Note: the PDK is modified. The flow below ran on ASAP7 with modified .lib files, in which the cells' delays, pin capacitances and power were randomly rescaled. The results are therefore not those of the original ASAP7. The other PDK files (.lef, .gds, wire RC) are unchanged.

`src/rtl/wren_other_arbiter_if.sv`:
```
// Request/grant bundle between the accelerators and the write-enable arbiter.
// The master side is the accelerator pool; the slave side is the arbiter.
interface wren_other_arbiter_if #(
    parameter int REQ_COUNT         = 4,
    parameter int REQ_ADDR_WIDTH    = 2,
    parameter int THREAD_ADDR_WIDTH = 3
);
    logic [REQ_COUNT-1:0]         req;
    logic [2*REQ_COUNT-1:0]       req_target;
    logic [REQ_COUNT-1:0]         grant;
    logic                         grant_valid;
    logic [REQ_ADDR_WIDTH-1:0]    grant_id;
    logic [THREAD_ADDR_WIDTH-1:0] slot;
    logic                         round_start;
    logic                         I_wren_other;
    logic                         A_wren_other;
    logic                         B_wren_other;

    modport master (
        output req, req_target,
        input  grant, grant_valid, grant_id, slot, round_start,
        input  I_wren_other, A_wren_other, B_wren_other
    );

    modport slave (
        input  req, req_target,
        output grant, grant_valid, grant_id, slot, round_start,
        output I_wren_other, A_wren_other, B_wren_other
    );
endinterface

```
`src/rtl/wren_other_arbiter.sv`:
```
// Round-robin arbiter for the Scalar core's I/A/B external write enables.
// Grants begin and end only on thread-round boundaries (slot wrap), so an
// accelerator always owns whole rounds of every thread.
module wren_other_arbiter #(
    parameter int REQ_COUNT         = 4,
    parameter int REQ_ADDR_WIDTH    = 2,
    parameter int THREAD_COUNT      = 8,
    parameter int THREAD_ADDR_WIDTH = 3,
    parameter int HOLD_ROUNDS       = 1
) (
    input  logic                 clock,
    input  logic                 reset,
    wren_other_arbiter_if.slave  bus
);
    localparam int RL_WIDTH = $clog2(HOLD_ROUNDS + 1);
    localparam logic [THREAD_ADDR_WIDTH-1:0] SLOT_LAST = THREAD_ADDR_WIDTH'(THREAD_COUNT - 1);
    localparam logic [RL_WIDTH-1:0]          RL_INIT   = RL_WIDTH'(HOLD_ROUNDS);
    localparam logic [RL_WIDTH-1:0]          RL_ONE    = RL_WIDTH'(1);
    localparam logic [1:0] TGT_I    = 2'd0;
    localparam logic [1:0] TGT_A    = 2'd1;
    localparam logic [1:0] TGT_B    = 2'd2;
    localparam logic [1:0] TGT_NONE = 2'd3;

    typedef enum logic {ST_IDLE, ST_GRANT} state_t;

    state_t                       state_reg, state_next;
    logic [THREAD_ADDR_WIDTH-1:0] slot_reg, slot_next;
    logic [REQ_ADDR_WIDTH-1:0]    gid_reg, gid_next;
    logic [REQ_ADDR_WIDTH-1:0]    ptr_reg, ptr_next;
    logic [1:0]                   tgt_reg, tgt_next;
    logic [RL_WIDTH-1:0]          rl_reg, rl_next;
    logic                         i_wren_reg, i_wren_next;
    logic                         a_wren_reg, a_wren_next;
    logic                         b_wren_reg, b_wren_next;

    logic [REQ_COUNT-1:0]         eligible;
    logic [1:0]                   target [REQ_COUNT];
    logic                         win_found;
    logic [REQ_ADDR_WIDTH-1:0]    win_id;
    logic                         arb_point;

    // Per-requester target decode; target 3 makes a request invisible.
    generate
        for (genvar gi = 0; gi < REQ_COUNT; gi++) begin : g_req
            assign target[gi]   = bus.req_target[2*gi +: 2];
            assign eligible[gi] = bus.req[gi] && (target[gi] != TGT_NONE);
        end
    endgenerate

    assign arb_point = (slot_reg == SLOT_LAST);

    // Rotating search: first eligible requester at or after the pointer.
    always_comb begin
        logic [REQ_ADDR_WIDTH-1:0] idx;
        idx       = '0;
        win_found = 1'b0;
        win_id    = '0;
        for (int i = 0; i < REQ_COUNT; i++) begin
            idx = REQ_ADDR_WIDTH'((int'(ptr_reg) + i) % REQ_COUNT);
            if (!win_found && eligible[idx]) begin
                win_found = 1'b1;
                win_id    = idx;
            end
        end
    end

    // State register: FSM state, slot counter, latched grant and enables.
    always_ff @(posedge clock) begin
        if (reset) begin
            state_reg  <= ST_IDLE;
            slot_reg   <= '0;
            gid_reg    <= '0;
            ptr_reg    <= '0;
            tgt_reg    <= TGT_I;
            rl_reg     <= '0;
            i_wren_reg <= 1'b0;
            a_wren_reg <= 1'b0;
            b_wren_reg <= 1'b0;
        end else begin
            state_reg  <= state_next;
            slot_reg   <= slot_next;
            gid_reg    <= gid_next;
            ptr_reg    <= ptr_next;
            tgt_reg    <= tgt_next;
            rl_reg     <= rl_next;
            i_wren_reg <= i_wren_next;
            a_wren_reg <= a_wren_next;
            b_wren_reg <= b_wren_next;
        end
    end

    // Next state: decisions happen only at the last slot of a round; the
    // enables are precomputed from the post-edge grant and the live request.
    always_comb begin
        state_next = state_reg;
        gid_next   = gid_reg;
        ptr_next   = ptr_reg;
        tgt_next   = tgt_reg;
        rl_next    = rl_reg;
        slot_next  = arb_point ? '0 : slot_reg + 1'b1;

        if (arb_point) begin
            if (state_reg == ST_GRANT && bus.req[gid_reg] && rl_reg > RL_ONE) begin
                // Holder keeps the bus for another round.
                rl_next = rl_reg - RL_ONE;
            end else if (win_found) begin
                // Pointer already sits past the holder, so the holder only
                // wins again when nobody else is eligible.
                state_next = ST_GRANT;
                gid_next   = win_id;
                tgt_next   = target[win_id];
                rl_next    = RL_INIT;
                ptr_next   = REQ_ADDR_WIDTH'((int'(win_id) + 1) % REQ_COUNT);
            end else begin
                state_next = ST_IDLE;
                gid_next   = '0;
            end
        end

        i_wren_next = (state_next == ST_GRANT) && bus.req[gid_next] && (tgt_next == TGT_I);
        a_wren_next = (state_next == ST_GRANT) && bus.req[gid_next] && (tgt_next == TGT_A);
        b_wren_next = (state_next == ST_GRANT) && bus.req[gid_next] && (tgt_next == TGT_B);
    end

    // Outputs: decoded purely from registers, no input-to-output path.
    always_comb begin
        bus.grant        = '0;
        bus.grant_valid  = (state_reg == ST_GRANT);
        bus.grant_id     = gid_reg;
        if (state_reg == ST_GRANT) begin
            bus.grant[gid_reg] = 1'b1;
        end
        bus.slot         = slot_reg;
        bus.round_start  = (slot_reg == '0);
        bus.I_wren_other = i_wren_reg;
        bus.A_wren_other = a_wren_reg;
        bus.B_wren_other = b_wren_reg;
    end
endmodule
```
`src/flat_wrapper.sv`:
```
// flat-port wrapper written by rule: the top's interface ports become plain ports
module wren_other_arbiter_flat 
#(
    parameter int REQ_COUNT         = 4,
    parameter int REQ_ADDR_WIDTH    = 2,
    parameter int THREAD_COUNT      = 8,
    parameter int THREAD_ADDR_WIDTH = 3,
    parameter int HOLD_ROUNDS       = 1
)
  (clock, reset, bus_req, bus_req_target, bus_grant, bus_grant_valid, bus_grant_id, bus_slot, bus_round_start, bus_I_wren_other, bus_A_wren_other, bus_B_wren_other);
  wren_other_arbiter_if #(.REQ_COUNT(REQ_COUNT), .REQ_ADDR_WIDTH(REQ_ADDR_WIDTH), .THREAD_ADDR_WIDTH(THREAD_ADDR_WIDTH)) bus_i ();
  input  logic clock;
  input  logic reset;
  input wire logic [$bits(bus_i.req)-1:0] bus_req;
  input wire logic [$bits(bus_i.req_target)-1:0] bus_req_target;
  output wire logic [$bits(bus_i.grant)-1:0] bus_grant;
  output wire logic [$bits(bus_i.grant_valid)-1:0] bus_grant_valid;
  output wire logic [$bits(bus_i.grant_id)-1:0] bus_grant_id;
  output wire logic [$bits(bus_i.slot)-1:0] bus_slot;
  output wire logic [$bits(bus_i.round_start)-1:0] bus_round_start;
  output wire logic [$bits(bus_i.I_wren_other)-1:0] bus_I_wren_other;
  output wire logic [$bits(bus_i.A_wren_other)-1:0] bus_A_wren_other;
  output wire logic [$bits(bus_i.B_wren_other)-1:0] bus_B_wren_other;
  assign bus_i.req = bus_req;
  assign bus_i.req_target = bus_req_target;
  assign bus_grant = bus_i.grant;
  assign bus_grant_valid = bus_i.grant_valid;
  assign bus_grant_id = bus_i.grant_id;
  assign bus_slot = bus_i.slot;
  assign bus_round_start = bus_i.round_start;
  assign bus_I_wren_other = bus_i.I_wren_other;
  assign bus_A_wren_other = bus_i.A_wren_other;
  assign bus_B_wren_other = bus_i.B_wren_other;
  wren_other_arbiter #(.REQ_COUNT(REQ_COUNT), .REQ_ADDR_WIDTH(REQ_ADDR_WIDTH), .THREAD_COUNT(THREAD_COUNT), .THREAD_ADDR_WIDTH(THREAD_ADDR_WIDTH), .HOLD_ROUNDS(HOLD_ROUNDS)) u_core (.clock(clock), .reset(reset), .bus(bus_i));
endmodule
```
`config.mk`:
```
export PLATFORM = asap7
export DESIGN_NAME = wren_other_arbiter_flat
export DESIGN_NICKNAME = d
export VERILOG_FILES = /design/src/rtl/wren_other_arbiter_if.sv /design/src/rtl/wren_other_arbiter.sv /design/src/flat_wrapper.sv
export SDC_FILE = /design/constraint.sdc
export NUM_CORES = 1
export LEC_CHECK = 0
export ABC_AREA = 0
export BUFFER_PORTS_ARGS = -buffer_cell BUFx2_ASAP7_75t_R
export CORE_ASPECT_RATIO = 1.5
export CORE_MARGIN = 1.2
export CORE_UTILIZATION = 57
export CORNER = TC
export CTS_CLUSTER_DIAMETER = 15
export DETAILED_ROUTE_END_ITERATION = 16
export GPL_TIMING_DRIVEN = 0
export MAX_ROUTING_LAYER = M5
export PLACE_DENSITY = 0.81
export SLEW_MARGIN = 20
export SYNTH_ARGS = -nofsm -noshare
export SYNTH_HDL_FRONTEND = slang
export SYNTH_SLANG_ARGS = --single-unit
export TC_NLDM_LIB_FILES = /design/modified/asap7sc7p5t_AO_RVT_TT_nldm_211120.lib /design/modified/asap7sc7p5t_INVBUF_RVT_TT_nldm_220122.lib /design/modified/asap7sc7p5t_OA_RVT_TT_nldm_211120.lib /design/modified/asap7sc7p5t_SIMPLE_RVT_TT_nldm_211120.lib /design/modified/asap7sc7p5t_SEQ_RVT_TT_nldm_220123.lib
export TNS_END_PERCENT = 1
```
`constraint.sdc`:
```
# times in ps, capacitances in fF
create_clock -name clock -period 695 [get_ports clock]
set_input_delay 104.25 -clock clock [delete_from_list [all_inputs] [get_ports clock]]
set_output_delay 104.25 -clock clock [all_outputs]
set_load 10 [all_outputs]
```
`asap7_excerpts/config.mk`:
```
# Excerpt of asap7/config.mk
# The design's config.mk overrides what is set with ?=.
export DONT_USE_CELLS          = *x1p*_ASAP7* *xp*_ASAP7*
export DONT_USE_CELLS          += SDF* ICG*
export MIN_ROUTING_LAYER       ?= M2
export MIN_CLK_ROUTING_LAYER   ?= M4
export MAX_ROUTING_LAYER       ?= M7
```
`asap7_excerpts/tech.lef`:
```
# Excerpt of asap7/lef/asap7_tech_1x_201209.lef
LAYER M1
  TYPE ROUTING ;
  DIRECTION VERTICAL ;
  PITCH 0.036 ;
  WIDTH 0.018 ;
END M1
LAYER M2
  TYPE ROUTING ;
  DIRECTION HORIZONTAL ;
  WIDTH 0.018 ;
  PITCH 0.045 0.036 ;
END M2
LAYER M3
  TYPE ROUTING ;
  DIRECTION VERTICAL ;
  PITCH 0.036 ;
  WIDTH 0.018 ;
END M3
LAYER M4
  TYPE ROUTING ;
  DIRECTION HORIZONTAL ;
  PITCH 0.048 ;
  WIDTH 0.024 ;
END M4
LAYER M5
  TYPE ROUTING ;
  DIRECTION VERTICAL ;
  PITCH 0.048 ;
  WIDTH 0.024 ;
END M5
LAYER M6
  TYPE ROUTING ;
  DIRECTION HORIZONTAL ;
  PITCH 0.064 ;
  WIDTH 0.032 ;
END M6
LAYER M7
  TYPE ROUTING ;
  DIRECTION VERTICAL ;
  PITCH 0.064 ;
  WIDTH 0.032 ;
  TYPE ROUTING ;
  DIRECTION VERTICAL ;
END M7
# Excerpt of asap7/lef/asap7sc7p5t_28_R_1x_220121a.lef
SITE asap7sc7p5t
  CLASS CORE ;
  SIZE 0.054 BY 0.270 ;
END asap7sc7p5t
```
`asap7_excerpts/setRC.tcl`:
```
# Excerpt of asap7/setRC.tcl
# kohm/um and fF/um, for estimates until the routed wires are extracted.
set_layer_rc -layer M2 -resistance 4.62311E-02 -capacitance 1.84542E-01
set_layer_rc -layer M3 -resistance 3.63251E-02 -capacitance 1.53955E-01
set_layer_rc -layer M4 -resistance 2.03083E-02 -capacitance 1.89434E-01
set_layer_rc -layer M5 -resistance 1.93005E-02 -capacitance 1.71593E-01
set_layer_rc -layer M6 -resistance 1.18619E-02 -capacitance 1.76146E-01
set_layer_rc -layer M7 -resistance 1.25311E-02 -capacitance 1.47030E-01
set_wire_rc -signal -resistance 3.23151E-02 -capacitance 1.73323E-01
set_wire_rc -clock -resistance 5.13971E-02 -capacitance 1.44549E-01
```
`asap7_excerpts/modified/cells.lib`:
```
/* modified .lib (not the original values) */
/* An excerpt, not the whole library; the values are the modified ones that the flow read. It holds,
   for a selection of cell families, the type with the most instances after synthesis (run 1). It
   also covers part of the worst setup path after synthesis (run 1). Delay tables are given for some
   arcs of that path, cut to the rows and columns near its slews and loads. Where several tables fit
   an arc's edges, the slowest sets its delay; tables that set no delay on this path are left out.
   The other tables are samples, cut to their first index points. Units and nominal conditions, the
   same in each file, are given once. Other cells, attributes and tables are omitted. */
/* /design/modified/asap7sc7p5t_AO_RVT_TT_nldm_211120.lib (modified) */
library (asap7sc7p5t_AO_RVT_TT_nldm_211120) {
  delay_model : table_lookup;
  capacitive_load_unit (1,ff);
  leakage_power_unit : "1pW";
  time_unit : "1ps";
  voltage_unit : "1V";
  input_threshold_pct_fall : 50;
  input_threshold_pct_rise : 50;
  nom_voltage : 0.7;
  output_threshold_pct_fall : 50;
  output_threshold_pct_rise : 50;
  slew_lower_threshold_pct_fall : 10;
  slew_lower_threshold_pct_rise : 10;
  slew_upper_threshold_pct_fall : 90;
  slew_upper_threshold_pct_rise : 90;
  lu_table_template (delay_template_7x7_x1) {
    variable_1 : input_net_transition;
    variable_2 : total_output_net_capacitance;
  }
  cell (AO21x2_ASAP7_75t_R) {
    area : 0.10206;
    pin (Y) {
      direction : output;
      function : "(A1 * A2) + (B)";
      max_capacitance : 92.16;
      timing () {
        related_pin : "A2";
        timing_sense : positive_unate;
        timing_type : combinational;
        cell_fall (delay_template_7x7_x1) {
          index_1 ("40, 80, 160");
          index_2 ("1.44, 2.88");
          values ( \
            "57.3774, 63.2026", \
            "71.9906, 78.2287", \
            "92.3585, 99.0377" \
          );
        }
      }
    }
    pin (A1) {
      direction : input;
      capacitance : 0.667607;
      rise_capacitance : 0.667607;
      fall_capacitance : 0.658519;
    }
    pin (A2) {
      direction : input;
      capacitance : 0.68616;
      rise_capacitance : 0.68616;
      fall_capacitance : 0.685678;
    }
    pin (B) {
      direction : input;
      capacitance : 0.686935;
      rise_capacitance : 0.678247;
      fall_capacitance : 0.686935;
    }
  }
  cell (AO221x2_ASAP7_75t_R) {
    area : 0.16038;
    leakage_power () {
      value : 142.95;
    }
    pin (Y) {
      direction : output;
      function : "(A1 * A2) + (B1 * B2) + (C)";
      max_capacitance : 92.16;
    }
    pin (A1) {
      direction : input;
      capacitance : 0.56562;
      rise_capacitance : 0.557276;
      fall_capacitance : 0.56562;
    }
    pin (A2) {
      direction : input;
      capacitance : 0.524561;
      rise_capacitance : 0.522174;
      fall_capacitance : 0.524561;
    }
    pin (B1) {
      direction : input;
      capacitance : 0.621071;
      rise_capacitance : 0.620844;
      fall_capacitance : 0.621071;
    }
    pin (B2) {
      direction : input;
      capacitance : 0.581659;
      rise_capacitance : 0.581659;
      fall_capacitance : 0.575046;
    }
    pin (C) {
      direction : input;
      capacitance : 0.57754;
      rise_capacitance : 0.569648;
      fall_capacitance : 0.57754;
    }
  }
  cell (AO32x2_ASAP7_75t_R) {
    area : 0.13122;
    pin (Y) {
      direction : output;
      function : "(A1 * A2 * A3) + (B1 * B2)";
      max_capacitance : 92.16;
      timing () {
        related_pin : "A2";
        timing_sense : positive_unate;
        timing_type : combinational;
        when : "(A1 * A3 * B1 * !B2)";
        cell_fall (delay_template_7x7_x1) {
          index_1 ("20, 40");
          index_2 ("2.88, 5.76, 11.52");
          values ( \
            "72.8444, 83.7092, 102.031", \
            "81.642, 92.5187, 110.75" \
          );
        }
      }
    }
    pin (A1) {
      direction : input;
      capacitance : 0.610079;
      rise_capacitance : 0.604715;
      fall_capacitance : 0.610079;
    }
    pin (A2) {
      direction : input;
      capacitance : 0.499987;
      rise_capacitance : 0.499987;
      fall_capacitance : 0.496097;
    }
    pin (A3) {
      direction : input;
      capacitance : 0.556794;
      rise_capacitance : 0.556794;
      fall_capacitance : 0.552707;
    }
    pin (B1) {
      direction : input;
      capacitance : 0.533357;
      rise_capacitance : 0.533357;
      fall_capacitance : 0.533309;
    }
    pin (B2) {
      direction : input;
      capacitance : 0.481613;
      rise_capacitance : 0.481613;
      fall_capacitance : 0.475468;
    }
  }
  cell (AOI211x1_ASAP7_75t_R) {
    area : 0.17496;
    pin (Y) {
      direction : output;
      function : "(!A1 * !B * !C) + (!A2 * !B * !C)";
      max_capacitance : 46.08;
      timing () {
        related_pin : "C";
        timing_sense : negative_unate;
        timing_type : combinational;
        when : "(!A1 * A2 * !B)";
        cell_rise (delay_template_7x7_x1) {
          index_1 ("20, 40, 80");
          index_2 ("1.44, 2.88");
          values ( \
            "35.0127, 49.11", \
            "44.2582, 59.7905", \
            "56.3874, 76.9476" \
          );
        }
      }
    }
    pin (A1) {
      direction : input;
      capacitance : 0.985622;
      rise_capacitance : 0.976033;
      fall_capacitance : 0.985622;
    }
    pin (A2) {
      direction : input;
      capacitance : 1.08607;
      rise_capacitance : 1.06713;
      fall_capacitance : 1.08607;
    }
    pin (B) {
      direction : input;
      capacitance : 1.05681;
      rise_capacitance : 1.04036;
      fall_capacitance : 1.05681;
    }
    pin (C) {
      direction : input;
      capacitance : 1.15703;
      rise_capacitance : 1.15703;
      fall_capacitance : 1.15621;
    }
  }
}
/* /design/modified/asap7sc7p5t_INVBUF_RVT_TT_nldm_220122.lib (modified) */
library (asap7sc7p5t_INVBUF_RVT_TT_nldm_211120) {
  lu_table_template (delay_template_7x7_x1) {
    variable_1 : input_net_transition;
    variable_2 : total_output_net_capacitance;
  }
  cell (BUFx2_ASAP7_75t_R) {
    area : 0.0729;
    leakage_power () {
      value : 145.976;
    }
    pin (Y) {
      direction : output;
      function : "A";
      max_capacitance : 92.16;
      timing () {
        related_pin : "A";
        timing_sense : positive_unate;
        timing_type : combinational;
        cell_rise (delay_template_7x7_x1) {
          index_1 ("5, 10, 20");
          index_2 ("1.44, 2.88");
          values ( \
            "24.5089, 29.3074", \
            "27.0816, 31.7793", \
            "31.757, 36.4864" \
          );
        }
      }
    }
    pin (A) {
      direction : input;
      capacitance : 0.742648;
      rise_capacitance : 0.742648;
      fall_capacitance : 0.74258;
    }
  }
  cell (INVx1_ASAP7_75t_R) {
    area : 0.04374;
    leakage_power () {
      value : 52.182;
    }
    pin (Y) {
      direction : output;
      function : "!A";
      max_capacitance : 46.08;
      timing () {
        related_pin : "A";
        timing_sense : negative_unate;
        timing_type : combinational;
        cell_rise (delay_template_7x7_x1) {
          index_1 ("5, 10");
          index_2 ("0.72, 1.44, 2.88");
          values ( \
            "7.04529, 10.0381, 15.887", \
            "8.87335, 11.8482, 17.6592" \
          );
        }
      }
    }
    pin (A) {
      direction : input;
      capacitance : 0.867899;
      rise_capacitance : 0.867899;
      fall_capacitance : 0.867506;
    }
  }
}
/* /design/modified/asap7sc7p5t_OA_RVT_TT_nldm_211120.lib (modified) */
library (asap7sc7p5t_OA_RVT_TT_nldm_211120) {
  lu_table_template (delay_template_7x7_x1) {
    variable_1 : input_net_transition;
    variable_2 : total_output_net_capacitance;
  }
  power_lut_template (power_template_7x7_x1) {
    variable_1 : input_transition_time;
    variable_2 : total_output_net_capacitance;
  }
  cell (OA21x2_ASAP7_75t_R) {
    area : 0.10206;
    leakage_power () {
      value : 216.943;
    }
    pin (Y) {
      direction : output;
      function : "(A1 * B) + (A2 * B)";
      max_capacitance : 92.16;
      timing () {
        related_pin : "A1";
        timing_sense : positive_unate;
        timing_type : combinational;
        cell_rise (delay_template_7x7_x1) {
          index_1 ("5, 10");
          index_2 ("1.44, 2.88, 5.76");
          values ( \
            "29.6592, 34.8449, 43.8455", \
            "31.7978, 36.9799, 45.9694" \
          );
        }
      }
      internal_power () {
        related_pin : "B";
        when : "(!A1 * A2)";
        rise_power (power_template_7x7_x1) {
          index_1 ("5, 10, 20");
          index_2 ("1.44, 2.88");
          values ( \
            "0.157901, 0.165532", \
            "0.154535, 0.161936", \
            "0.150731, 0.154157" \
          );
        }
      }
    }
    pin (A1) {
      direction : input;
      capacitance : 0.532497;
      rise_capacitance : 0.525259;
      fall_capacitance : 0.532497;
    }
    pin (A2) {
      direction : input;
      capacitance : 0.561495;
      rise_capacitance : 0.560567;
      fall_capacitance : 0.561495;
    }
    pin (B) {
      direction : input;
      capacitance : 0.549748;
      rise_capacitance : 0.549748;
      fall_capacitance : 0.542507;
    }
  }
}
/* /design/modified/asap7sc7p5t_SIMPLE_RVT_TT_nldm_211120.lib (modified) */
library (asap7sc7p5t_SIMPLE_RVT_TT_nldm_211120) {
  lu_table_template (delay_template_7x7_x1) {
    variable_1 : input_net_transition;
    variable_2 : total_output_net_capacitance;
  }
  power_lut_template (power_template_7x7_x1) {
    variable_1 : input_transition_time;
    variable_2 : total_output_net_capacitance;
  }
  cell (AND2x2_ASAP7_75t_R) {
    area : 0.08748;
    leakage_power () {
      value : 218.688;
    }
    pin (Y) {
      direction : output;
      function : "(A * B)";
      max_capacitance : 92.16;
      timing () {
        related_pin : "A";
        timing_sense : positive_unate;
        timing_type : combinational;
        cell_fall (delay_template_7x7_x1) {
          index_1 ("5, 10");
          index_2 ("1.44, 2.88, 5.76");
          values ( \
            "28.9883, 33.5297, 41.2408", \
            "31.5013, 36.1829, 43.783" \
          );
        }
      }
      internal_power () {
        related_pin : "B";
        rise_power (power_template_7x7_x1) {
          index_1 ("5, 10, 20");
          index_2 ("1.44, 2.88");
          values ( \
            "0.189105, 0.197666", \
            "0.185452, 0.193919", \
            "0.178873, 0.183787" \
          );
        }
      }
    }
    pin (A) {
      direction : input;
      capacitance : 0.691156;
      rise_capacitance : 0.691156;
      fall_capacitance : 0.672247;
    }
    pin (B) {
      direction : input;
      capacitance : 0.75264;
      rise_capacitance : 0.752216;
      fall_capacitance : 0.75264;
    }
  }
  cell (NAND2x1_ASAP7_75t_R) {
    area : 0.08748;
    leakage_power () {
      value : 93.9726;
    }
    pin (Y) {
      direction : output;
      function : "(!A) + (!B)";
      max_capacitance : 46.08;
      timing () {
        related_pin : "A";
        timing_sense : negative_unate;
        timing_type : combinational;
        cell_rise (delay_template_7x7_x1) {
          index_1 ("5, 10, 20");
          index_2 ("0.72, 1.44, 2.88");
          values ( \
            "11.7261, 15.0757, 21.6088", \
            "13.6645, 17.124, 23.6353", \
            "17.7983, 21.1926, 27.7846" \
          );
        }
      }
    }
    pin (A) {
      direction : input;
      capacitance : 1.34665;
      rise_capacitance : 1.34665;
      fall_capacitance : 1.2974;
    }
    pin (B) {
      direction : input;
      capacitance : 1.34685;
      rise_capacitance : 1.34483;
      fall_capacitance : 1.34685;
    }
  }
  cell (NOR2x1_ASAP7_75t_R) {
    area : 0.08748;
    leakage_power () {
      value : 86.1659;
    }
    pin (Y) {
      direction : output;
      function : "(!A * !B)";
      max_capacitance : 46.08;
      timing () {
        related_pin : "A";
        timing_sense : negative_unate;
        timing_type : combinational;
        cell_rise (delay_template_7x7_x1) {
          index_1 ("5, 10, 20");
          index_2 ("0.72, 1.44, 2.88");
          values ( \
            "18.6123, 24.2387, 35.3229", \
            "21.6276, 27.2985, 38.4403", \
            "26.4151, 32.7253, 43.9269" \
          );
        }
      }
    }
    pin (A) {
      direction : input;
      capacitance : 1.4019;
      rise_capacitance : 1.34924;
      fall_capacitance : 1.4019;
    }
    pin (B) {
      direction : input;
      capacitance : 1.42405;
      rise_capacitance : 1.42405;
      fall_capacitance : 1.42059;
    }
  }
  cell (OR3x1_ASAP7_75t_R) {
    area : 0.08748;
    leakage_power () {
      value : 75.0777;
    }
    pin (Y) {
      direction : output;
      function : "(A) + (B) + (C)";
      max_capacitance : 46.08;
    }
    pin (A) {
      direction : input;
      capacitance : 0.857688;
      rise_capacitance : 0.857688;
      fall_capacitance : 0.854647;
    }
    pin (B) {
      direction : input;
      capacitance : 0.80194;
      rise_capacitance : 0.785527;
      fall_capacitance : 0.80194;
    }
    pin (C) {
      direction : input;
      capacitance : 0.802355;
      rise_capacitance : 0.784411;
      fall_capacitance : 0.802355;
    }
  }
  cell (OR4x1_ASAP7_75t_R) {
    area : 0.10206;
    pin (Y) {
      direction : output;
      function : "(A) + (B) + (C) + (D)";
      max_capacitance : 46.08;
      timing () {
        related_pin : "D";
        timing_sense : positive_unate;
        timing_type : combinational;
        cell_fall (delay_template_7x7_x1) {
          index_1 ("10, 20");
          index_2 ("0.72, 1.44, 2.88");
          values ( \
            "68.9628, 76.3893, 88.4635", \
            "72.3747, 79.8394, 91.9123" \
          );
        }
      }
    }
    pin (A) {
      direction : input;
      capacitance : 0.864454;
      rise_capacitance : 0.864454;
      fall_capacitance : 0.859122;
    }
    pin (B) {
      direction : input;
      capacitance : 0.80019;
      rise_capacitance : 0.784557;
      fall_capacitance : 0.80019;
    }
    pin (C) {
      direction : input;
      capacitance : 0.794277;
      rise_capacitance : 0.778692;
      fall_capacitance : 0.794277;
    }
    pin (D) {
      direction : input;
      capacitance : 0.822486;
      rise_capacitance : 0.804448;
      fall_capacitance : 0.822486;
    }
  }
  cell (XNOR2x2_ASAP7_75t_R) {
    area : 0.16038;
    leakage_power () {
      value : 227.076;
    }
    pin (Y) {
      direction : output;
      function : "(A * B) + (!A * !B)";
      max_capacitance : 92.16;
      timing () {
        related_pin : "A";
        timing_sense : positive_unate;
        timing_type : combinational;
        when : "B";
        cell_rise (delay_template_7x7_x1) {
          index_1 ("5, 10");
          index_2 ("1.44, 2.88");
          values ( \
            "37.3146, 43.612", \
            "39.2821, 45.5786" \
          );
        }
      }
    }
    pin (A) {
      direction : input;
      capacitance : 1.02129;
      rise_capacitance : 1.01681;
      fall_capacitance : 1.02129;
    }
    pin (B) {
      direction : input;
      capacitance : 0.987365;
      rise_capacitance : 0.987365;
      fall_capacitance : 0.877559;
    }
  }
}
/* /design/modified/asap7sc7p5t_SEQ_RVT_TT_nldm_220123.lib (modified) */
library (asap7sc7p5t_SEQ_RVT_TT_nldm_220123) {
  lu_table_template (delay_template_7x7) {
    variable_1 : input_net_transition;
    variable_2 : total_output_net_capacitance;
  }
  power_lut_template (passive_power_template_7x1) {
    variable_1 : input_transition_time;
  }
  cell (DFFHQNx1_ASAP7_75t_R) {
    area : 0.2916;
    leakage_power () {
      value : 349.2;
    }
    pin (QN) {
      direction : output;
      function : "IQN";
      max_capacitance : 46.08;
      timing () {
        related_pin : "CLK";
        timing_sense : non_unate;
        timing_type : rising_edge;
        cell_rise (delay_template_7x7) {
          index_1 ("5, 10");
          index_2 ("0.72, 1.44, 2.88");
          values ( \
            "52.9807, 58.4871, 67.4552", \
            "54.9308, 60.4434, 69.4134" \
          );
        }
      }
    }
    pin (CLK) {
      direction : input;
      capacitance : 0.450999;
      rise_capacitance : 0.450744;
      fall_capacitance : 0.450999;
      internal_power () {
        when : "(!D * !QN)";
        fall_power (passive_power_template_7x1) {
          index_1 ("5, 10");
          values ( \
            "0.430378, 0.427804" \
          );
        }
      }
    }
    pin (D) {
      direction : input;
      capacitance : 0.530881;
      rise_capacitance : 0.530881;
      fall_capacitance : 0.527921;
    }
    ff (IQN,IQNN) {
      clocked_on : "CLK";
      next_state : "!D";
    }
  }
}
```
The following results are with the modified .lib, not the original.
Yosys cells after proc, flatten, opt, wreduce, memory -nomap -nowiden

Index checks and enable logic that the tools add are counted.
W data, S select, Z words.

Register bits: 13
Latch bits: 0
Bits in writable memories: 0
Memory bits (read-only): 0
Input port bits: 14
Output and inout port bits: 14
Logic and storage cells: 78
Memories kept: 0

$add $sub $neg: 5
Multiply operators: 0
Div/mod/pow operators: 0
Order comparisons: 8
Equality and inequality tests: 7
Shift operators: 0
Mux-type cells: 30
Bitwise logic cells: 1
Reductions and logical operators: 19

Operators by type and width:

| cell                  | count |
|---|---|
| $mux W2               | 10 |
| $lt A2 B3 Y1 const B  | 6 |
| $logic_and A1 B1 Y1   | 12 |
| $mux W1               | 12 |
| $bmux W1 S2           | 5 |
| $ne A2 B2 Y1 const B  | 4 |
| $add A2 B1 Y2 const B | 2 |
| $add A2 B2 Y2 const B | 2 |
| $bmux W2 S2           | 1 |
| $mux W4               | 1 |
| $add A3 B1 Y3 const B | 1 |
| $eq A3 B3 Y1 const B  | 1 |
| $ge A3 B3 Y1 const B  | 1 |
| $logic_not A1 Y1      | 3 |
| $logic_not A3 Y1      | 1 |
| $not A2 Y3            | 1 |
| $demux W1 S2          | 1 |
| $eq A2 B1 Y1 const B  | 1 |
| $eq A2 B2 Y1 const B  | 1 |
| $ge A2 B1 Y1 const B  | 1 |
| $logic_not A2 Y1      | 1 |
| $reduce_and A2 Y1     | 1 |
| $reduce_or A2 Y1      | 1 |

Depth between registers and ports, before layout

Gate-level depths: netlist (run 1).

Depth after elaboration: 22
Depth in mapped cells: 8
Mapped depth without buffers: 7

Worst setup path after synthesis (run 1)

No wires, ideal clock.

Path kind: input-to-reg
From: in bus_req_target[1]
To: reg u_core.b_wren_reg (netlist: u_core.bus.B_wren_other)
Library setup time: 23.8 ps
Arrival time: 482.0 ps
Data required time: 671.2 ps
Slack: 189.2 ps
Stages: 7
Path buffers: 0
Path through: AND2x2 OR4x1 AO32x2 AO21x2 AOI211x1 AO221x2 AND3x2

Word-level cells in the longest chain between the ends: 22
Elaborated cells between the ends (all ways): 39
Those cells by class: eq/ne: 2; mux: 27; bitwise: 1; reduce/logical: 9

Ends and longest elaborated chain:

| element                                    | line                      | text |
|---|---|---|
| start, declared                            | flat_wrapper.sv:15        | `input wire logic [$bits(bus_i.req_target)-1:0] bus_req_target;` |
| $ne A2 B2 Y1                               | wren_other_arbiter.sv:46  | `assign eligible[gi] = bus.req[gi] && (target[gi] != TGT_NONE);` |
| $logic_and A1 B1 Y1                        | wren_other_arbiter.sv:46  |  |
| $bmux W1 S2                                | wren_other_arbiter.sv:60  | `if (!win_found && eligible[idx]) begin` |
| $mux W1 (implied by the code)              | wren_other_arbiter.sv:60  |  |
| $mux W1                                    | wren_other_arbiter.sv:60  |  |
| $logic_not A1 Y1                           | wren_other_arbiter.sv:60  |  |
| $logic_and A1 B1 Y1                        | wren_other_arbiter.sv:60  |  |
| $mux W1                                    | wren_other_arbiter.sv:60  |  |
| [... 5 more ...]                           | -                         |  |
| $mux W2                                    | wren_other_arbiter.sv:60  |  |
| $not A2 Y3 (implied by the code)           | wren_other_arbiter.sv:111 | `tgt_next = target[win_id];` |
| $bmux W2 S2                                | wren_other_arbiter.sv:111 |  |
| $mux W2 (implied by the code) (2 in a row) | wren_other_arbiter.sv:111 |  |
| $mux W2                                    | wren_other_arbiter.sv:106 | `end else if (win_found) begin` |
| $mux W2                                    | wren_other_arbiter.sv:102 | `if (arb_point) begin` |
| $eq A2 B2 Y1                               | wren_other_arbiter.sv:122 | `b_wren_next = (state_next == ST_GRANT) && bus.req[gid_next] && (tgt_next == TGT_B);` |
| $logic_and A1 B1 Y1 (*)                    | wren_other_arbiter.sv:122 |  |
| end signal, assigned                       | wren_other_arbiter.sv:88  | `b_wren_reg <= b_wren_next;` |
| end, declared                              | wren_other_arbiter.sv:34  | `logic b_wren_reg, b_wren_next;` |

Mark *: on every way between the ends. The rest lies on a longest branch, timed or not. The select of a mux whose other input is x is not followed.
A chain may end at the register's enable or synchronous reset.

Final worst setup path (run 1)

From: reg u_core.slot_reg[0] (netlist: u_core.bus.slot[0])
To: reg u_core.b_wren_reg (netlist: u_core.bus.B_wren_other)

Word-level cells in the longest chain between the ends: 6
Elaborated cells between the ends (all ways): 9
Those cells by class: eq/ne: 2; mux: 5; reduce/logical: 2

Ends and longest elaborated chain:

| element                       | line                      | text |
|---|---|---|
| start, declared               | wren_other_arbiter.sv:27  | `logic [THREAD_ADDR_WIDTH-1:0] slot_reg, slot_next;` |
| start signal, assigned        | wren_other_arbiter.sv:81  | `slot_reg <= slot_next;` |
| $eq A3 B3 Y1 (*)              | wren_other_arbiter.sv:50  | `assign arb_point = (slot_reg == SLOT_LAST);` |
| $mux W2                       | wren_other_arbiter.sv:102 |  |
| $bmux W1 S2                   | wren_other_arbiter.sv:122 |  |
| $mux W1 (implied by the code) | wren_other_arbiter.sv:122 |  |
| $logic_and A1 B1 Y1           | wren_other_arbiter.sv:122 |  |
| $logic_and A1 B1 Y1 (*)       | wren_other_arbiter.sv:122 |  |

Marks and branches as above.

Cells and area after synthesis (run 1), for the excerpt's cell types

Cells by type:

| cell             | count | total area (sq um) |
|---|---|---|
| INVx1            | 16    | 0.700 |
| DFFHQNx1         | 13    | 3.791 |
| AND2x2           | 12    | 1.050 |
| NAND2x1          | 8     | 0.700 |
| OA21x2           | 7     | 0.714 |
| AO221x2          | 4     | 0.642 |
| AOI211x1         | 3     | 0.525 |
| OR3x1            | 3     | 0.262 |
| NOR2x1           | 2     | 0.175 |
| BUFx2            | 2     | 0.146 |
| XNOR2x2          | 1     | 0.160 |
| AO32x2           | 1     | 0.131 |
| AO21x2           | 1     | 0.102 |
| OR4x1            | 1     | 0.102 |
| other types (18) | 37    | 4.724 |
| all cells        | 111   | 13.924 |

Worst setup path after synthesis (run 1), arc by arc

No wires, ideal clock.

Path kind: input-to-reg
Arrival at the input port: 104.2 ps

Arc by arc:

| cell     | pins    | edge in and out | slew at the input (ps) | fanout | load capacitance (fF) | arc delay (ps) | output arrival (ps) |
|---|---|---|---|---|---|---|---|
| AND2x2   | A to Y  | fall to fall    | 0.0                    | 1      | 0.82                  | 24.6           | 128.8 |
| OR4x1    | D to Y  | fall to fall    | 11.6                   | 1      | 0.50                  | 67.2           | 196.0 |
| AO32x2   | A2 to Y | fall to fall    | 24.4                   | 6      | 4.37                  | 80.4           | 276.5 |
| AO21x2   | A2 to Y | fall to fall    | 41.4                   | 2      | 2.21                  | 61.0           | 337.5 |
| AOI211x1 | C to Y  | fall to rise    | 24.5                   | 2      | 1.61                  | 38.8           | 376.3 |
| AO221x2  | C to Y  | rise to rise    | 54.6                   | 2      | 1.69                  | 61.2           | 437.6 |
| AND3x2   | A to Y  | rise to rise    | 27.7                   | 1      | 0.53                  | 44.4           | 482.0 |

Arrival time: 482.0 ps
Data required time: 671.2 ps
Slack: 189.2 ps

The following results are with the modified .lib, not the original.
==> metrics.txt, run 1 <==
# TYPE chip_impl_metric gauge
chip_impl_metric{name="period_share",unit="%"} 75.0
chip_impl_metric{name="synth_sequential_area_ratio",unit="%"} 27.2
chip_impl_metric{name="numCtsBuffers",unit=""} 3
chip_impl_metric{name="fin_util",unit="%"} 78.1
chip_impl_metric{name="insertion_delay",unit="ps"} 65
chip_impl_metric{name="power_report.internal_total",unit="mW"} 0.0284
chip_impl_info{name="synth_comb_area_leader",value="compound AO/OA/AOI/OAI gates"} 1
chip_impl_metric{name="global_route_wire_length_before_repair",unit="um"} 455
chip_impl_metric{name="synth_cell_type_count",unit=""} 32
chip_impl_metric{name="cts_hold_buffers_added",unit=""} 0
chip_impl_metric{name="synthAdderAreaFrac",unit="%"} 0
chip_impl_metric{name="drc",unit=""} 0
chip_impl_metric{name="synthToLayoutAreaGrowth",unit="%"} 25.3
chip_impl_metric{name="row_count",unit=""} 21
chip_impl_metric{name="die_width",unit="um"} 6.44
chip_impl_metric{name="ys_ff_latch",unit=""} 13
chip_impl_metric{name="initialDrtViolationCount",unit=""} 19
chip_impl_metric{name="yosysWarningCount",unit=""} 1
chip_impl_metric{name="maxSlewViolCount",unit=""} 0
chip_impl_metric{name="synth_simple_gate_area_share",unit="%"} 25.0
chip_impl_info{name="setup_repair_after_global_routing_missed_its_margin",value="false"} 1
chip_impl_metric{name="cts.repair_timing.setup_buffer_count",unit=""} 0
chip_impl_metric{name="ctsHtreeMaxLevel",unit=""} 1
chip_impl_metric{name="worst-r2r-setup-slack",unit="ps"} 174
chip_impl_info{name="worst_setup_path_start_kind",value="flip-flop"} 1
chip_impl_metric{name="switch_share",unit="%"} 38.9
chip_impl_metric{name="arrival",unit="ps"} 571
chip_impl_metric{name="final-hold-violation-count",unit=""} 0
chip_impl_info{name="worstReg2RegEnd",value="u_core.bus.B_wren_other"} 1
chip_impl_metric{name="post_synth_xor_area_fraction",unit="%"} 2.30
chip_impl_metric{name="syn-instance-count",unit=""} 111
chip_impl_metric{name="worstPathMaxFanout",unit=""} 9
chip_impl_info{name="hp-class",value="input port to flip-flop"} 1
chip_impl_metric{name="routed_wire_length_per_instance",unit="um"} 1.45
chip_impl_metric{name="largest_net_degree_at_the_start_of_global_routing",unit=""} 10
chip_impl_metric{name="fin_nets",unit=""} 157
chip_impl_metric{name="slew-limit-headroom",unit="%"} 70.1
chip_impl_info{name="tritoncts",value="built"} 1
chip_impl_metric{name="avgViaCountPerCell",unit=""} 6.01
chip_impl_metric{name="clkSlewWorstSetupHoldPaths",unit="ps"} 36
chip_impl_metric{name="largest_register_ff_count",unit=""} 3
chip_impl_metric{name="share_comb_of_total_power",unit="%"} 32.9
chip_impl_metric{name="cellLeakagePower",unit="nW"} 18.3
chip_impl_metric{name="clock_skew",unit="ps"} 5.02
chip_impl_metric{name="syn-mean-instance-area",unit="um^2"} 0.125
chip_impl_metric{name="timing.final.setup_violations",unit=""} 0
chip_impl_info{name="timing.critical_path.cells",value="OR3x2 > AO21x1 > BUFx6f > AO21x2 > AOI211x1 > AO221x2 > AND3x2"} 1
chip_impl_metric{name="die_area",unit="um^2"} 54.4
chip_impl_metric{name="clock_power_share",unit="%"} 28.9
chip_impl_metric{name="final_antenna_net_count",unit=""} 0
chip_impl_metric{name="synth_compound_gate_area_share",unit="%"} 37.7
chip_impl_metric{name="antenna_cells",unit=""} 0
chip_impl_info{name="status",value="completed"} 1
chip_impl_metric{name="post-dp-hpwl",unit="um"} 239
chip_impl_metric{name="finalWorstPathRequiredPeriod",unit="ps"} 521
chip_impl_metric{name="globalRouteOverflowTotal",unit=""} 0
chip_impl_metric{name="vdd_drop_max",unit="uV"} 1280
chip_impl_metric{name="hold_slack",unit="ps"} 78.5
chip_impl_metric{name="cts.repair.resized",unit=""} 0
chip_impl_metric{name="top_level_ports",unit=""} 28
chip_impl_metric{name="start_util",unit="%"} 62.3
chip_impl_metric{name="seq_pwr_share",unit="%"} 38.2
chip_impl_metric{name="max_stage_delay",unit="ps"} 108
chip_impl_metric{name="layout-drive-gt1-share",unit="%"} 51.4
chip_impl_metric{name="postSynthNetCount",unit=""} 125
chip_impl_metric{name="die_height",unit="um"} 8.45
chip_impl_metric{name="port_buffers",unit=""} 27
chip_impl_metric{name="max-clock-path-buffers",unit=""} 2
chip_impl_metric{name="globalRouteTotalUtil",unit="%"} 8.38
chip_impl_metric{name="worst_ep_required_time",unit="ps"} 745
chip_impl_metric{name="maxCapViolations",unit=""} 0
chip_impl_metric{name="dp_slack",unit="ps"} 135
chip_impl_metric{name="worstMarginPinSlew",unit="ps"} 95.6
chip_impl_info{name="endpoint",value="u_core.bus.B_wren_other"} 1
chip_impl_info{name="clock-root-buffer",value="BUFx2_ASAP7_75t_R"} 1
chip_impl_metric{name="synth.cell_area",unit="um^2"} 13.9
chip_impl_metric{name="core_area",unit="um^2"} 22.4
chip_impl_metric{name="fin_setup_tns",unit="ps"} 0
chip_impl_metric{name="first_global_vias",unit=""} 1090
chip_impl_metric{name="powerDensity",unit="nW/um^2"} 2670
chip_impl_metric{name="power_switching",unit="mW"} 0.0181
chip_impl_metric{name="clkSinkCount",unit=""} 13
chip_impl_metric{name="totalWireLength",unit="um"} 266
chip_impl_metric{name="number_of_search_and_repair_iterations_in_the_first_detailed_routing_pass",unit=""} 3
chip_impl_info{name="worst-setup-path-type",value="flip-flop to flip-flop"} 1
chip_impl_metric{name="via_count_of_the_routed_design",unit=""} 1105
chip_impl_metric{name="achievable-frequency",unit="GHz"} 1.92
chip_impl_metric{name="reg2regPathDepth",unit=""} 7
chip_impl_info{name="worstSetupStartpoint",value="u_core.bus.slot[0]"} 1
chip_impl_info{name="critical_path.slowest_cell",value="OR3x2_ASAP7_75t_R"} 1
chip_impl_info{name="regToRegStartpoint",value="u_core.bus.slot[0]"} 1
chip_impl_metric{name="routabilityCongestion",unit=""} 0.609
chip_impl_info{name="critical_path.endpoint_type",value="flip-flop"} 1
chip_impl_metric{name="fillers",unit=""} 134
chip_impl_metric{name="layout_setup_ws",unit="ps"} 174
==> kinds of logic (layout without fill, tap and decap cells) <==
kind of cell    after synthesis  count (layout)
flops                        13              13
simple gates                 38              38
compound gates               38              38
xor+xnor                      2               2
buf+inv                      20              51
==> through the flow <==
stage          cells  power (mW)  instance area (um^2)
3_3_place_gp     180      0.0336                  17.1
3_5_place_dp     180      0.0338                  17.1
6_report         184      0.0465                  17.5
2_1_floorplan    111      0.0298                  13.9
5_1_grt          184      0.0479                  17.5
4_1_cts          184      0.0464                  17.5
==> worst min-delay path by stage <==
| stage | from | end | slack (ps) | cells past startpoint |
|---|---|---|---|---|
| final | reset | u_core.bus.grant_id[0] | 79 | 2 |
| after global routing | reset | u_core.bus.grant_id[0] | 78 | 2 |
| after CTS | reset | u_core.bus.grant_id[0] | 79 | 2 |
| after detailed placement | u_core.bus.slot[0] | u_core.bus.slot[0] | 105 | 1 |
| after global placement | u_core.bus.slot[0] | u_core.bus.slot[0] | 104 | 1 |
| after floorplan | u_core.bus.slot[0] | u_core.bus.slot[0] | 101 | 1 |
==> area by class of cell <==
type / count / area (um^2) / area share, %
Buffer: 4 / 0.379 / 2.17
Clock buffer: 4 / 0.335 / 1.92
Inverter: 16 / 0.700 / 4.01
Multi-Input combinational cell: 78 / 9.05 / 51.9
Sequential cell: 13 / 3.79 / 21.7
Tap cell: 42 / 1.22 / 7.02
Timing Repair Buffer: 27 / 1.97 / 11.3
==> layer usage <==
metal	wire length [um]	vias up	GRT usage [%]
M6	0	0	-
M5	12	0	3.13
M2	93	575	11.6
M7	0	-	-
M4	12	13	1.00
M1	-	464	-
M3	148	53	15.2
==> cell usage after synthesis <==
| master | n | area [um^2] |
|---|---|---|
| INVx1_ASAP7_75t_R | 16 | 0.700 |
| DFFHQNx1_ASAP7_75t_R | 13 | 3.79 |
| AND2x2_ASAP7_75t_R | 12 | 1.05 |
| NAND2x1_ASAP7_75t_R | 8 | 0.700 |
| OA21x2_ASAP7_75t_R | 7 | 0.714 |
| AND3x1_ASAP7_75t_R | 6 | 0.525 |
| AO221x2_ASAP7_75t_R | 4 | 0.642 |
| AOI21x1_ASAP7_75t_R | 4 | 0.467 |
| AND3x2_ASAP7_75t_R | 3 | 0.306 |
| AO21x1_ASAP7_75t_R | 3 | 0.262 |
| AOI211x1_ASAP7_75t_R | 3 | 0.525 |
| AOI221x1_ASAP7_75t_R | 3 | 0.612 |
| AOI22x1_ASAP7_75t_R | 3 | 0.437 |
| OA211x2_ASAP7_75t_R | 3 | 0.350 |
| OR3x1_ASAP7_75t_R | 3 | 0.262 |
| AO221x1_ASAP7_75t_R | 2 | 0.292 |
| BUFx2_ASAP7_75t_R | 2 | 0.146 |
| NOR2x1_ASAP7_75t_R | 2 | 0.175 |
| AND2x4_ASAP7_75t_R | 1 | 0.146 |
| AO21x2_ASAP7_75t_R | 1 | 0.102 |
| AO22x1_ASAP7_75t_R | 1 | 0.131 |
| AO31x2_ASAP7_75t_R | 1 | 0.233 |
| AO32x1_ASAP7_75t_R | 1 | 0.117 |
| AO32x2_ASAP7_75t_R | 1 | 0.131 |
| BUFx3_ASAP7_75t_R | 1 | 0.0875 |
| BUFx6f_ASAP7_75t_R | 1 | 0.146 |
| OA221x2_ASAP7_75t_R | 1 | 0.233 |
| OR3x2_ASAP7_75t_R | 1 | 0.102 |
| OR4x1_ASAP7_75t_R | 1 | 0.102 |
| OR4x2_ASAP7_75t_R | 1 | 0.117 |
| XNOR2x2_ASAP7_75t_R | 1 | 0.160 |
| XOR2x2_ASAP7_75t_R | 1 | 0.160 |
==> critical path, delay by kind of cell (launching register included) <==
| kind | cells | cell delay, ps |
|---|---|---|
| DFF | 1 | 88 |
| and+or+nand+nor | 2 | 153 |
| AOI/OAI and AO/OA | 4 | 222 |
| buffers and inverters | 1 | 40 |
==> layout by cell type, fill, tap and decap left out, types with 2 or more instances in the layout <==
master / n
BUFx2_ASAP7_75t_R: 32
INVx1_ASAP7_75t_R: 16
DFFHQNx1_ASAP7_75t_R: 13
AND2x2_ASAP7_75t_R: 12
NAND2x1_ASAP7_75t_R: 8
OA21x2_ASAP7_75t_R: 7
AND3x1_ASAP7_75t_R: 6
AO221x2_ASAP7_75t_R: 4
AOI21x1_ASAP7_75t_R: 4
OR3x1_ASAP7_75t_R: 3
AOI22x1_ASAP7_75t_R: 3
AO21x1_ASAP7_75t_R: 3
OA211x2_ASAP7_75t_R: 3
AOI221x1_ASAP7_75t_R: 3
AOI211x1_ASAP7_75t_R: 3
AND3x2_ASAP7_75t_R: 3
NOR2x1_ASAP7_75t_R: 2
AO221x1_ASAP7_75t_R: 2
==> power by group through the flow <==
| stage | Sequential (mW) | Combinational [mW] | Clock [mW] |
|---|---|---|---|
| 6_report | 0.0178 | 0.0153 | 0.0135 |
| 5_1_grt | 0.0178 | 0.0160 | 0.0142 |
| 4_1_cts | 0.0178 | 0.0153 | 0.0133 |
| 3_5_place_dp | 0.0185 | 0.0153 | 0 |
| 3_3_place_gp | 0.0185 | 0.0151 | 0 |
| 2_1_floorplan | 0.0184 | 0.0114 | 0 |
Note: power is estimated with default switching activity, not from simulation.
==> run 2, diff against run 1 <==
--- a/config.mk
+++ b/config.mk
@@ -9,13 +9,13 @@
 export BUFFER_PORTS_ARGS = -buffer_cell BUFx2_ASAP7_75t_R
 export CORE_ASPECT_RATIO = 1.5
 export CORE_MARGIN = 1.2
-export CORE_UTILIZATION = 57
+export CORE_UTILIZATION = 53
 export CORNER = TC
 export CTS_CLUSTER_DIAMETER = 15
 export DETAILED_ROUTE_END_ITERATION = 16
 export GPL_TIMING_DRIVEN = 0
 export MAX_ROUTING_LAYER = M5
-export PLACE_DENSITY = 0.81
+export PLACE_DENSITY = 0.76
 export SLEW_MARGIN = 20
 export SYNTH_ARGS = -nofsm -noshare
 export SYNTH_HDL_FRONTEND = slang
==> constraint.sdc (replaced) <==
# times in ps, capacitances in fF
create_clock -name clock -period 495 [get_ports clock]
set_input_delay 74.25 -clock clock [delete_from_list [all_inputs] [get_ports clock]]
set_output_delay 74.25 -clock clock [all_outputs]
set_load 10 [all_outputs]
The following results are with the modified .lib, not the original.
==> run 2 against run 1 <==
  * Maximum frequency is 8.2% higher
  * Critical path type unchanged
  * Wire length is 6.8% higher
  * Largest cell class unchanged
  * Highest routed layer unchanged
  * Cell area is 4.5% higher
  * Clock skew is 1.1 ps lower
  * Sequential share of layout area is 0.86 points lower
==> metrics.txt, run 2 (same netlist as run 1, synthesis figures left out) <==
# TYPE chip_impl_metric gauge
chip_impl_metric{name="largest_register_ff_count",unit=""} 3
chip_impl_metric{name="start_util",unit="%"} 57.1
chip_impl_metric{name="maxSlewViolCount",unit=""} 0
chip_impl_metric{name="post_dp_cell_area",unit="um^2"} 17.2
chip_impl_info{name="setup_repair_after_global_routing_missed_its_margin",value="false"} 1
chip_impl_info{name="most_frequent_standard_cell_in_the_layout_excluding_fill_and_tap_cells",value="BUFx2_ASAP7_75t_R"} 1
chip_impl_metric{name="first_global_vias",unit=""} 1083
chip_impl_metric{name="via_count_of_the_routed_design",unit=""} 1167
chip_impl_metric{name="synthToLayoutAreaGrowth",unit="%"} 31.0
chip_impl_metric{name="final-hold-violation-count",unit=""} 0
chip_impl_metric{name="worstPathMaxFanout",unit=""} 7
chip_impl_metric{name="power_switching",unit="mW"} 0.0247
chip_impl_metric{name="number_of_search_and_repair_iterations_in_the_first_detailed_routing_pass",unit=""} 3
chip_impl_metric{name="max-clock-path-buffers",unit=""} 2
chip_impl_metric{name="maxCapViolations",unit=""} 0
chip_impl_metric{name="top_level_ports",unit=""} 28
chip_impl_metric{name="fillers",unit=""} 138
chip_impl_metric{name="clkSlewWorstSetupHoldPaths",unit="ps"} 32
chip_impl_metric{name="fin_nets",unit=""} 165
chip_impl_info{name="hp-class",value="input port to flip-flop"} 1
chip_impl_metric{name="groute.layer.m2.usage",unit="%"} 11.4
chip_impl_metric{name="dp_slack",unit="ps"} -38.1
chip_impl_metric{name="avgViaCountPerCell",unit=""} 6.02
chip_impl_metric{name="largest_net_degree_at_the_start_of_global_routing",unit=""} 10
chip_impl_metric{name="achievable-frequency",unit="GHz"} 2.08
chip_impl_metric{name="routed_wire_length_per_instance",unit="um"} 1.46
chip_impl_metric{name="post-dp-hpwl",unit="um"} 236
chip_impl_metric{name="groute.layer.m3.usage",unit="%"} 14.3
chip_impl_metric{name="hold_slack",unit="ps"} 53.5
chip_impl_metric{name="power_report.internal_total",unit="mW"} 0.0392
chip_impl_metric{name="layout-drive-gt1-share",unit="%"} 54.7
chip_impl_metric{name="final_design_area_no_fill",unit="um^2"} 18.2
chip_impl_metric{name="numCtsBuffers",unit=""} 3
chip_impl_metric{name="core_area",unit="um^2"} 24.4
chip_impl_metric{name="finalWorstPathRequiredPeriod",unit="ps"} 482
chip_impl_info{name="top_usage_layer",value="M3"} 1
chip_impl_metric{name="totalWireLength",unit="um"} 284
chip_impl_metric{name="row_count",unit=""} 22
chip_impl_info{name="status",value="completed"} 1
chip_impl_metric{name="routabilityCongestion",unit=""} 0.611
chip_impl_metric{name="globalRouteTotalUtil",unit="%"} 8.00
chip_impl_metric{name="share_comb_of_total_power",unit="%"} 35.5
chip_impl_metric{name="powerDensity",unit="nW/um^2"} 3500
chip_impl_metric{name="die_area",unit="um^2"} 57.1
chip_impl_metric{name="worstMarginPinSlew",unit="ps"} 87.9
chip_impl_metric{name="clock_power_share",unit="%"} 25.8
chip_impl_metric{name="final-seq-area",unit="um^2"} 3.81
chip_impl_metric{name="dr_wl_m3",unit="um"} 158
chip_impl_metric{name="fin_util",unit="%"} 74.8
chip_impl_metric{name="cts_hold_buffers_added",unit=""} 0
chip_impl_metric{name="timing.final.setup_violations",unit=""} 0
chip_impl_info{name="mostFrequentLayoutCells",value="33 x BUFx2_ASAP7_75t_R, 16 x INVx1_ASAP7_75t_R, 12 x AND2x2_ASAP7_75t_R, 12 x DFFHQNx1_ASAP7_75t_R"} 1
chip_impl_metric{name="seq_pwr_share",unit="%"} 38.8
chip_impl_metric{name="globalRouteOverflowTotal",unit=""} 0
chip_impl_info{name="tritoncts",value="built"} 1
chip_impl_metric{name="cellLeakagePower",unit="nW"} 20.0
chip_impl_metric{name="area_of_combinational_cells_with_multiple_inputs",unit="um^2"} 9.05
chip_impl_metric{name="period_share",unit="%"} 97.4
chip_impl_metric{name="layout_setup_ws",unit="ps"} 13.1
chip_impl_info{name="worst_setup_path_start_kind",value="flip-flop"} 1
chip_impl_info{name="clock-root-buffer",value="BUFx2_ASAP7_75t_R"} 1
chip_impl_metric{name="m4_wire_len",unit="um"} 20
chip_impl_metric{name="clkSinkCount",unit=""} 13
chip_impl_metric{name="port_buffers",unit=""} 27
chip_impl_metric{name="slew-limit-headroom",unit="%"} 72.5
chip_impl_metric{name="worst_ep_required_time",unit="ps"} 547
chip_impl_info{name="worst-setup-path-type",value="flip-flop to flip-flop"} 1
chip_impl_metric{name="clock_skew",unit="ps"} 3.89
chip_impl_metric{name="insertion_delay",unit="ps"} 63
chip_impl_metric{name="gr-usage-m4",unit="%"} 2.09
chip_impl_metric{name="die_width",unit="um"} 6.59
chip_impl_metric{name="vdd_drop_max",unit="uV"} 2070
chip_impl_metric{name="drc",unit=""} 0
chip_impl_metric{name="switch_share",unit="%"} 38.6
chip_impl_metric{name="global_route_wire_length_before_repair",unit="um"} 454
chip_impl_info{name="critical_path.endpoint_type",value="flip-flop"} 1
chip_impl_metric{name="ctsHtreeMaxLevel",unit=""} 1
chip_impl_metric{name="antenna_cells",unit=""} 0
chip_impl_metric{name="arrival",unit="ps"} 534
chip_impl_metric{name="die_height",unit="um"} 8.68
chip_impl_metric{name="final_antenna_net_count",unit=""} 0
chip_impl_metric{name="initialDrtViolationCount",unit=""} 10
chip_impl_metric{name="detail_route.wirelength.m2",unit="um"} 102
## run 2: cell types whose count changed in the layout (fill, tap and decap cells not counted), sizes merged
cell / delta
BUF: +8
## run 2: per-layer routing
metal | vias to the layer above | share of wire, %
M4 | 6 | 7.0
M2 | 615 | 36
M7 | - | 0
M3 | 66 | 56
M5 | 0 | 0.70
M6 | 0 | 0
M1 | 480 | -
## run 2: final timing paths
kind / from / to / slack [ps] / cells past startpoint
worst max register to register: u_core.ptr_reg[1] / u_core.bus.B_wren_other / 13 / 7
worst max-delay path: u_core.ptr_reg[1] / u_core.bus.B_wren_other / 13 / 7
worst min-delay path: reset / u_core.bus.grant_id[0] / 54 / 2
worst min register to register: u_core.bus.grant_valid / u_core.bus.grant_valid / 113 / 2
## run 2: timing repair
action                                  4_1_cts  5_1_grt
endpoints found under the setup margin        5        3
cloned                                        0        0
pin swaps                                     1        4
gates resized for setup                       1        1
setup buffers                                 2        6
## run 2: final cells by class
class / instances / area share (%)
plain buffers: 4 / 2.40
clock buffers: 4 / 1.60
multi-input cells: 78 / 49.6
inverters: 16 / 3.84
repair buffers: 35 / 14.6
flip-flops and latches: 13 / 20.9
well taps: 44 / 7.03
## run 2: power by group through the flow
stage                     Combinational [mW]  Clock [mW]  Sequential, mW
after floorplan                       0.0159           0          0.0259
after detailed placement              0.0214           0          0.0260
after CTS                             0.0219      0.0166          0.0248
after global placement                0.0212           0          0.0260
final                                 0.0226      0.0164          0.0248
after global routing                  0.0235      0.0175          0.0248
## run 2: stage by stage
stage | instances | total power [mW] | setup TNS, ps
2_1_floorplan | 111 | 0.0418 | 0
3_3_place_gp | 182 | 0.0472 | -124
3_5_place_dp | 182 | 0.0474 | -144
4_1_cts | 188 | 0.0633 | 0
5_1_grt | 194 | 0.0659 | 0
6_report | 194 | 0.0639 | 0
## run 2: worst max-delay path, cell delays in order (launching register included)
cell and delay [ps]:
DFFHQNx1_ASAP7_75t_R 69, BUFx6f_ASAP7_75t_R 41, OR4x1_ASAP7_75t_R 64, AO32x2_ASAP7_75t_R 80, AO21x2_ASAP7_75t_R 61, AOI211x1_ASAP7_75t_R 44, AO221x2_ASAP7_75t_R 65, AND3x2_ASAP7_75t_R 45
